### src/rtl/lsu_stage_if.sv
// Execute-side request/response and data-memory bus of the load/store stage.
// master is the stage's view; slave is the execute/memory environment's view.
interface lsu_stage_if #(
    parameter int AWIDTH = 32,
    parameter int DWIDTH = 32
);
    logic              req_valid_i;
    logic              req_ready_o;
    logic              memren_i;
    logic              memwren_i;
    logic [2:0]        funct3_i;
    logic [AWIDTH-1:0] addr_i;
    logic [DWIDTH-1:0] store_data_i;
    logic              resp_valid_o;
    logic [DWIDTH-1:0] load_data_o;
    logic              err_o;
    logic              stall_o;
    logic              mem_req_o;
    logic              mem_we_o;
    logic [AWIDTH-1:0] mem_addr_o;
    logic [3:0]        mem_be_o;
    logic [DWIDTH-1:0] mem_wdata_o;
    logic              mem_gnt_i;
    logic              mem_rvalid_i;
    logic [DWIDTH-1:0] mem_rdata_i;

    modport master (
        input  req_valid_i, memren_i, memwren_i, funct3_i, addr_i, store_data_i,
               mem_gnt_i, mem_rvalid_i, mem_rdata_i,
        output req_ready_o, resp_valid_o, load_data_o, err_o, stall_o,
               mem_req_o, mem_we_o, mem_addr_o, mem_be_o, mem_wdata_o
    );

    modport slave (
        output req_valid_i, memren_i, memwren_i, funct3_i, addr_i, store_data_i,
               mem_gnt_i, mem_rvalid_i, mem_rdata_i,
        input  req_ready_o, resp_valid_o, load_data_o, err_o, stall_o,
               mem_req_o, mem_we_o, mem_addr_o, mem_be_o, mem_wdata_o
    );
endinterface

### src/rtl/lsu_stage.sv
// RV32I load/store stage: one lane-aligned access per operation over a req/gnt/rvalid port.
// Optional misalignment trap is enabled by defining LSU_MISALIGN_TRAP_EN.
//
// state | meaning
// IDLE  | ready for a new operation
// REQ   | mem_req_o asserted, waiting for grant
// WAIT  | load granted, waiting for read data
// RESP  | one-cycle completion pulse to writeback
module lsu_stage #(
    parameter int AWIDTH = 32,
    parameter int DWIDTH = 32
) (
    input  logic         clk,
    input  logic         reset,
    lsu_stage_if.master  bus
);

    typedef enum logic [1:0] {IDLE, REQ, WAIT, RESP} state_t;

    state_t            state, state_nx;
    logic [AWIDTH-1:0] addr_q;
    logic [2:0]        funct3_q;
    logic              store_q;
    logic [DWIDTH-1:0] sdata_q;
    logic [DWIDTH-1:0] ldata_q;
    logic              err_q;

    logic              accept;
    logic              is_mem;
    logic              misalign;
    logic              capture;
    logic [1:0]        size_in;
    logic [1:0]        size_q;
    logic [1:0]        off;
    logic [7:0]        byte_sel;
    logic [15:0]       half_sel;
    logic [DWIDTH-1:0] extracted;

    // 0 byte, 1 half, 2 word; unlisted store encodings behave as SW
    function automatic logic [1:0] size_of(input logic st, input logic [2:0] f3);
        if (st)
            return (f3 == 3'b000) ? 2'd0 : (f3 == 3'b001) ? 2'd1 : 2'd2;
        else
            return (f3[1:0] == 2'b00) ? 2'd0 : (f3[1:0] == 2'b01) ? 2'd1 : 2'd2;
    endfunction

    assign accept  = (state == IDLE) && bus.req_valid_i;
    assign is_mem  = bus.memren_i || bus.memwren_i;
    assign size_in = size_of(bus.memwren_i, bus.funct3_i);
    assign size_q  = size_of(store_q, funct3_q);
    assign off     = addr_q[1:0];
    assign capture = !store_q && bus.mem_rvalid_i &&
                     (((state == REQ) && bus.mem_gnt_i) || (state == WAIT));

`ifdef LSU_MISALIGN_TRAP_EN
    assign misalign = is_mem && (((size_in == 2'd1) && bus.addr_i[0]) ||
                                 ((size_in == 2'd2) && (bus.addr_i[1:0] != 2'b00)));
`else
    assign misalign = 1'b0;
`endif

    always_comb begin
        byte_sel = 8'h00;
        case (off)
            2'd0: byte_sel = bus.mem_rdata_i[7:0];
            2'd1: byte_sel = bus.mem_rdata_i[15:8];
            2'd2: byte_sel = bus.mem_rdata_i[23:16];
            2'd3: byte_sel = bus.mem_rdata_i[31:24];
        endcase
        half_sel  = off[1] ? bus.mem_rdata_i[31:16] : bus.mem_rdata_i[15:0];
        extracted = bus.mem_rdata_i;
        if (size_q == 2'd0)
            extracted = funct3_q[2] ? {24'h0, byte_sel} : {{24{byte_sel[7]}}, byte_sel};
        else if (size_q == 2'd1)
            extracted = funct3_q[2] ? {16'h0, half_sel} : {{16{half_sel[15]}}, half_sel};
    end

    always_ff @(posedge clk) begin
        if (!reset) begin
            state    <= IDLE;
            addr_q   <= '0;
            funct3_q <= '0;
            store_q  <= 1'b0;
            sdata_q  <= '0;
            ldata_q  <= '0;
            err_q    <= 1'b0;
        end else begin
            state <= state_nx;
            if (accept) begin
                addr_q   <= bus.addr_i;
                funct3_q <= bus.funct3_i;
                store_q  <= bus.memwren_i;
                sdata_q  <= bus.store_data_i;
                ldata_q  <= '0;
                err_q    <= misalign;
            end else if (capture) begin
                ldata_q <= extracted;
            end
        end
    end

    always_comb begin
        state_nx         = state;
        bus.req_ready_o  = 1'b0;
        bus.resp_valid_o = 1'b0;
        bus.mem_req_o    = 1'b0;
        bus.mem_we_o     = 1'b0;
        bus.mem_addr_o   = '0;
        bus.mem_be_o     = 4'h0;
        bus.mem_wdata_o  = '0;
        case (state)
            IDLE: begin
                bus.req_ready_o = 1'b1;
                if (bus.req_valid_i)
                    state_nx = (is_mem && !misalign) ? REQ : RESP;
            end
            REQ: begin
                bus.mem_req_o  = 1'b1;
                bus.mem_we_o   = store_q;
                bus.mem_addr_o = {addr_q[AWIDTH-1:2], 2'b00};
                bus.mem_be_o   = 4'hF;
                if (store_q) begin
                    case (size_q)
                        2'd0: begin
                            bus.mem_be_o    = 4'b0001 << off;
                            bus.mem_wdata_o = {4{sdata_q[7:0]}};
                        end
                        2'd1: begin
                            bus.mem_be_o    = off[1] ? 4'b1100 : 4'b0011;
                            bus.mem_wdata_o = {2{sdata_q[15:0]}};
                        end
                        default: bus.mem_wdata_o = sdata_q;
                    endcase
                end
                if (bus.mem_gnt_i)
                    state_nx = (store_q || bus.mem_rvalid_i) ? RESP : WAIT;
            end
            WAIT: begin
                if (bus.mem_rvalid_i)
                    state_nx = RESP;
            end
            RESP: begin
                bus.resp_valid_o = 1'b1;
                state_nx         = IDLE;
            end
            default: state_nx = IDLE;
        endcase
    end

    assign bus.load_data_o = ldata_q;
    assign bus.err_o       = err_q;
    assign bus.stall_o     = (state != IDLE);

endmodule

### src/flat_wrapper.sv
// flat-port wrapper written by rule: the top's interface ports become plain ports
module lsu_stage_flat 
#(
    parameter int AWIDTH = 32,
    parameter int DWIDTH = 32
)
  (clk, reset, bus_req_valid_i, bus_memren_i, bus_memwren_i, bus_funct3_i, bus_addr_i, bus_store_data_i, bus_mem_gnt_i, bus_mem_rvalid_i, bus_mem_rdata_i, bus_req_ready_o, bus_resp_valid_o, bus_load_data_o, bus_err_o, bus_stall_o, bus_mem_req_o, bus_mem_we_o, bus_mem_addr_o, bus_mem_be_o, bus_mem_wdata_o);
  lsu_stage_if #(.AWIDTH(AWIDTH), .DWIDTH(DWIDTH)) bus_i ();
  input  logic clk;
  input  logic reset;
  input wire logic [$bits(bus_i.req_valid_i)-1:0] bus_req_valid_i;
  input wire logic [$bits(bus_i.memren_i)-1:0] bus_memren_i;
  input wire logic [$bits(bus_i.memwren_i)-1:0] bus_memwren_i;
  input wire logic [$bits(bus_i.funct3_i)-1:0] bus_funct3_i;
  input wire logic [$bits(bus_i.addr_i)-1:0] bus_addr_i;
  input wire logic [$bits(bus_i.store_data_i)-1:0] bus_store_data_i;
  input wire logic [$bits(bus_i.mem_gnt_i)-1:0] bus_mem_gnt_i;
  input wire logic [$bits(bus_i.mem_rvalid_i)-1:0] bus_mem_rvalid_i;
  input wire logic [$bits(bus_i.mem_rdata_i)-1:0] bus_mem_rdata_i;
  output wire logic [$bits(bus_i.req_ready_o)-1:0] bus_req_ready_o;
  output wire logic [$bits(bus_i.resp_valid_o)-1:0] bus_resp_valid_o;
  output wire logic [$bits(bus_i.load_data_o)-1:0] bus_load_data_o;
  output wire logic [$bits(bus_i.err_o)-1:0] bus_err_o;
  output wire logic [$bits(bus_i.stall_o)-1:0] bus_stall_o;
  output wire logic [$bits(bus_i.mem_req_o)-1:0] bus_mem_req_o;
  output wire logic [$bits(bus_i.mem_we_o)-1:0] bus_mem_we_o;
  output wire logic [$bits(bus_i.mem_addr_o)-1:0] bus_mem_addr_o;
  output wire logic [$bits(bus_i.mem_be_o)-1:0] bus_mem_be_o;
  output wire logic [$bits(bus_i.mem_wdata_o)-1:0] bus_mem_wdata_o;
  assign bus_i.req_valid_i = bus_req_valid_i;
  assign bus_i.memren_i = bus_memren_i;
  assign bus_i.memwren_i = bus_memwren_i;
  assign bus_i.funct3_i = bus_funct3_i;
  assign bus_i.addr_i = bus_addr_i;
  assign bus_i.store_data_i = bus_store_data_i;
  assign bus_i.mem_gnt_i = bus_mem_gnt_i;
  assign bus_i.mem_rvalid_i = bus_mem_rvalid_i;
  assign bus_i.mem_rdata_i = bus_mem_rdata_i;
  assign bus_req_ready_o = bus_i.req_ready_o;
  assign bus_resp_valid_o = bus_i.resp_valid_o;
  assign bus_load_data_o = bus_i.load_data_o;
  assign bus_err_o = bus_i.err_o;
  assign bus_stall_o = bus_i.stall_o;
  assign bus_mem_req_o = bus_i.mem_req_o;
  assign bus_mem_we_o = bus_i.mem_we_o;
  assign bus_mem_addr_o = bus_i.mem_addr_o;
  assign bus_mem_be_o = bus_i.mem_be_o;
  assign bus_mem_wdata_o = bus_i.mem_wdata_o;
  lsu_stage #(.AWIDTH(AWIDTH), .DWIDTH(DWIDTH)) u_core (.clk(clk), .reset(reset), .bus(bus_i));
endmodule
### config.mk
export PLATFORM = ihp-sg13g2
export DESIGN_NAME = lsu_stage_flat
export DESIGN_NICKNAME = d
export VERILOG_FILES = /design/src/rtl/lsu_stage_if.sv /design/src/rtl/lsu_stage.sv /design/src/flat_wrapper.sv
export SDC_FILE = /design/constraint.sdc
export NUM_CORES = 1
export LEC_CHECK = 0
export BUFFER_PORTS_ARGS = -buffer_cell sg13g2_buf_4
export CAP_MARGIN = 20
export CELL_PAD_IN_SITES_DETAIL_PLACEMENT = 0
export CELL_PAD_IN_SITES_GLOBAL_PLACEMENT = 1
export CORE_AREA = 30 30 202 205
export CTS_CLUSTER_DIAMETER = 150
export CTS_CLUSTER_SIZE = 5
export DETAILED_ROUTE_END_ITERATION = 8
export DIE_AREA = 0 0 232 235
export PLACE_DENSITY_LB_ADDON = 0.05
export SLEW_MARGIN = 20
export SYNTH_ARGS = -nofsm -noshare
export SYNTH_HDL_FRONTEND = slang
export SYNTH_SLANG_ARGS = --single-unit
### constraint.sdc
create_clock -name clk -period 1 [get_ports clk]
set_input_delay 0.15 -clock clk [delete_from_list [all_inputs] [get_ports clk]]
set_output_delay 0.15 -clock clk [all_outputs]
set_load 0.03 [all_outputs]
==> results.yml <==
detailed_routing:
  vias: 6359
  drt_pass1_iterations: 4
  drt-wirelength-per-cell_um: 31.28
  drt-vias-per-instance: 5.608
  dr.first_iter.drc_count: 282
  wl_metal3_mm: 15.83
  metal2Wirelength_mm: 18.53
  post-route-drc-count: 0
  drt_wl_total_mm: 35.48
  ant_nets: 0
  wl_metal4_mm: 1.020
cells_and_area:
  diodes: 0
  fin_nets: 1232
  final_util_pct: 61.49
  layout-drive-gt1-share_pct: 45.94
  areaGrowthSynthToFinish_pct: 74.62
sta:
  rsz0062_at_grt: "yes"
  setup_viol: 170
  final_hold_viol_count: 0
  fanout_violations: 1
  clock_skew_ns: 0.01145
  finalCritPeriodShare_pct: 132.6
  worst_pin_slew_ns: 0.2463
  fin_ws_ns: -0.3260
  slew_violations: 0
  max-slew-margin-rel_pct: 90.18
  timing.fmax_mhz: 754.1
  post-route-min-period_ns: 1.326
setup_path:
  cp_common_cell: "buf_2"
  end_kind: "primary output"
  crit_arrival_ns: 1.18
  cp-endpoint: "bus_mem_wdata_o[12]"
  crit_start: "u_core.state[1]$_SDFFE_PN0P_"
  start_kind: "register"
  r2r_end: "u_core.bus.load_data_o[17]$_SDFFE_PP0P_"
  crit_path_max_incr_delay_ns: 0.19
  ff2ff_setup_slack_ns: -0.27
  r2r-start: "u_core.state[1]$_SDFFE_PN0P_"
  worstPathCellList: "nand2b_1 -> inv_2 -> nand2_2 -> buf_4 -> buf_2 -> buf_2 -> a21oi_2 -> buf_8"
  path_class: "reg -> out"
  worst_path_max_delay_cell: "dfrbpq_2"
  critical_path_required_ns: 0.85
  crit_path_max_fanout: 3
  reg2reg_depth: 8
cts:
  cts.sinks: 102
  clk_latency_ns: 0.31
  clk_pin_slew_ns: 0.03
  numCtsBuffers: 17
  h-tree-depth: 4
  root_buffer: "buf_8"
  clock_path_buffers: 2
  tritoncts: "done"
power_and_ir_drop:
  finalPower_w: 0.01229
  power_density_nw_per_um2: 670.9
  irDropWorstVdd_uv: 13800
  leakagePower_nw: 895.8
logic_synthesis:
  synth-main-ff-cell: "dfrbpq_1"
  ys_top_cells_by_count: "122 x nand2_1, 107 x a21oi_1, 102 x dfrbpq_1"
  synth_cell_type_count: 29
  postSynthAreaPerCell_um2: 15.25
  yosysMostFrequentCell: "nand2_1"
  synth_area_um2: 10490
  netlist_top_cells_area: "dfrbpq_1 48%, a21oi_1 9.3%, nand3_1 8.6%"
  ys_seq_area_share_pct: 47.62
  yosys_warnings: 1
  ys_ff_latch: 102
  yosysTopAreaCell: "dfrbpq_1"
  syn-instance-count: 688
  synth_top_area_share_pct: 47.62
floorplan:
  pin_count: 212
  tap_cells: 0
  start_util_pct: 35.21
  dieArea_um2: 54520
  std_cell_rows: 46
  die_h_um: 235
  core_um2: 29800
  die_w_um: 232
min_path:
  hp-class: "in -> reg"
global_route:
  grt_pass1_vias: 6799
  antenna_found_initial: 0
  grt_pass1_wl_mm: 50.86
  grt_overflow: 0
  grt_max_degree: 17
  grtUsageTotal_pct: 8.351
placed_design:
  gp_routability_congestion: 0.5564
  hpwlAfterDp_mm: 28.57
  portBuffers: 208
status:
  violations: "fanout limit, setup timing"
  status: "finished, violations left"
flow_run:
  cap_violations: 0
[worst min-delay path by stage]
stage | start | endpoint | slack [ns] | depth (start not counted)
after global routing | bus_store_data_i[31] | u_core.sdata_q[31]$_SDFFE_PN0P_ | 0.006 | 3
after floorplan | reset | u_core.state[0]$_SDFFE_PN0P_ | 0.24 | 2
after global placement | u_core.addr_q[12]$_SDFFE_PN0P_ | u_core.addr_q[12]$_SDFFE_PN0P_ | 0.29 | 2
after detailed placement | u_core.addr_q[25]$_SDFFE_PN0P_ | u_core.addr_q[25]$_SDFFE_PN0P_ | 0.29 | 2
final | bus_store_data_i[15] | u_core.sdata_q[15]$_SDFFE_PN0P_ | 0.02 | 3
after CTS | bus_addr_i[3] | u_core.addr_q[3]$_SDFFE_PN0P_ | 0.001 | 3
[routing by layer]
layer | part of all wire, % | global-route usage, % | vias to the layer above
Metal4 | 2.9 | 0.4023 | 4
Metal3 | 45 | 13.64 | 144
Metal5 | 0.27 | 0 | -
Metal2 | 52 | 20.13 | 2951
Metal1 | - | - | 3260
[cell usage in the layout (no fill, tap or decap), types with 2 or more instances in the layout]
| master | instances |
|---|---|
| buf_4 | 188 |
| tiehi | 102 |
| nand3_1 | 100 |
| dfrbpq_1 | 95 |
| a21oi_2 | 83 |
| buf_1 | 83 |
| nand2_2 | 77 |
| buf_8 | 77 |
| nand2_1 | 45 |
| buf_16 | 32 |
| and2_1 | 31 |
| o21ai_1 | 29 |
| a21oi_1 | 27 |
| buf_2 | 26 |
| nand4_1 | 17 |
| nor2_1 | 14 |
| inv_1 | 14 |
| nand2b_1 | 13 |
| and2_2 | 10 |
| mux4_1 | 9 |
| a22oi_1 | 9 |
| mux2_1 | 8 |
| nor3_2 | 8 |
| a221oi_1 | 8 |
| dfrbpq_2 | 7 |
| nor2_2 | 6 |
| tielo | 3 |
| a21o_2 | 2 |
| nor3_1 | 2 |
| dlygate4sd3_1 | 2 |
[kinds of logic (layout without fill, tap and decap cells)]
group	after synthesis	after routing	share of synthesized area, %
simple gates	327	327	26.22
compound gates	158	158	14.45
flops	102	102	47.62
buf+inv	82	425	6.917
mux	17	17	4.652
other cells	2	105	0.1383
[sequential cells by signal, summed over array words and instances, names as in the netlist]
register / count
u_core.state: 2
u_core.addr_q: 32
u_core.funct3_q: 3
u_core.sdata_q: 32
u_core.store_q: 1
u_core.bus.load_data_o: 32
[critical path: cells and delay by family, from the launching register on]
| kind | cells | cell delay [ns] |
|---|---|---|
| AOI/OAI and AO/OA | 1 | 0.08 |
| buffers and inverters | 5 | 0.43 |
| DFF | 1 | 0.19 |
| and+or+nand+nor | 2 | 0.17 |
[metrics by stage]
stage                     cells  worst slack [ns]  hold slack [ns]  area, um2  setup TNS [ns]
after floorplan             791          -0.03360           0.2411      11640         -0.3360
after global placement     1068           -0.1075           0.2862      15310          -7.834
after detailed placement   1068           -0.1613           0.2922      15310          -10.35
after CTS                  1118           -0.3023        0.0009511      17140          -21.73
after global routing       1134           -0.3867         0.005623      18320          -38.59
final                      1134           -0.3260          0.02381      18320          -29.14
[power breakdown]
part	internal [W]	total [W]	switching [W]
logic	0.00135	0.00259	0.00124
registers	0.00586	0.00600	0.000135
clock network	0.00243	0.00371	0.00128
[final cells by class]
cell class | instances | area, um2
timing repair buffer | 391 | 6118
clock buffer | 17 | 749.3
clock inverter | 10 | 54.43
sequential | 102 | 5010
multi-input combinational | 502 | 5570
tie | 105 | 762.0
fill | 1566 | 11470
inverter | 7 | 58.06
[timing repair]
action | CTS | global route
hold buffers | 1 | 1
hold endpoints to repair | 1 | 1
setup endpoints to repair | 167 | 154
setup buffers | 25 | 19
gates resized for setup | 121 | 177
pin swaps | 47 | 90
(Power assumes the default switching activity.)
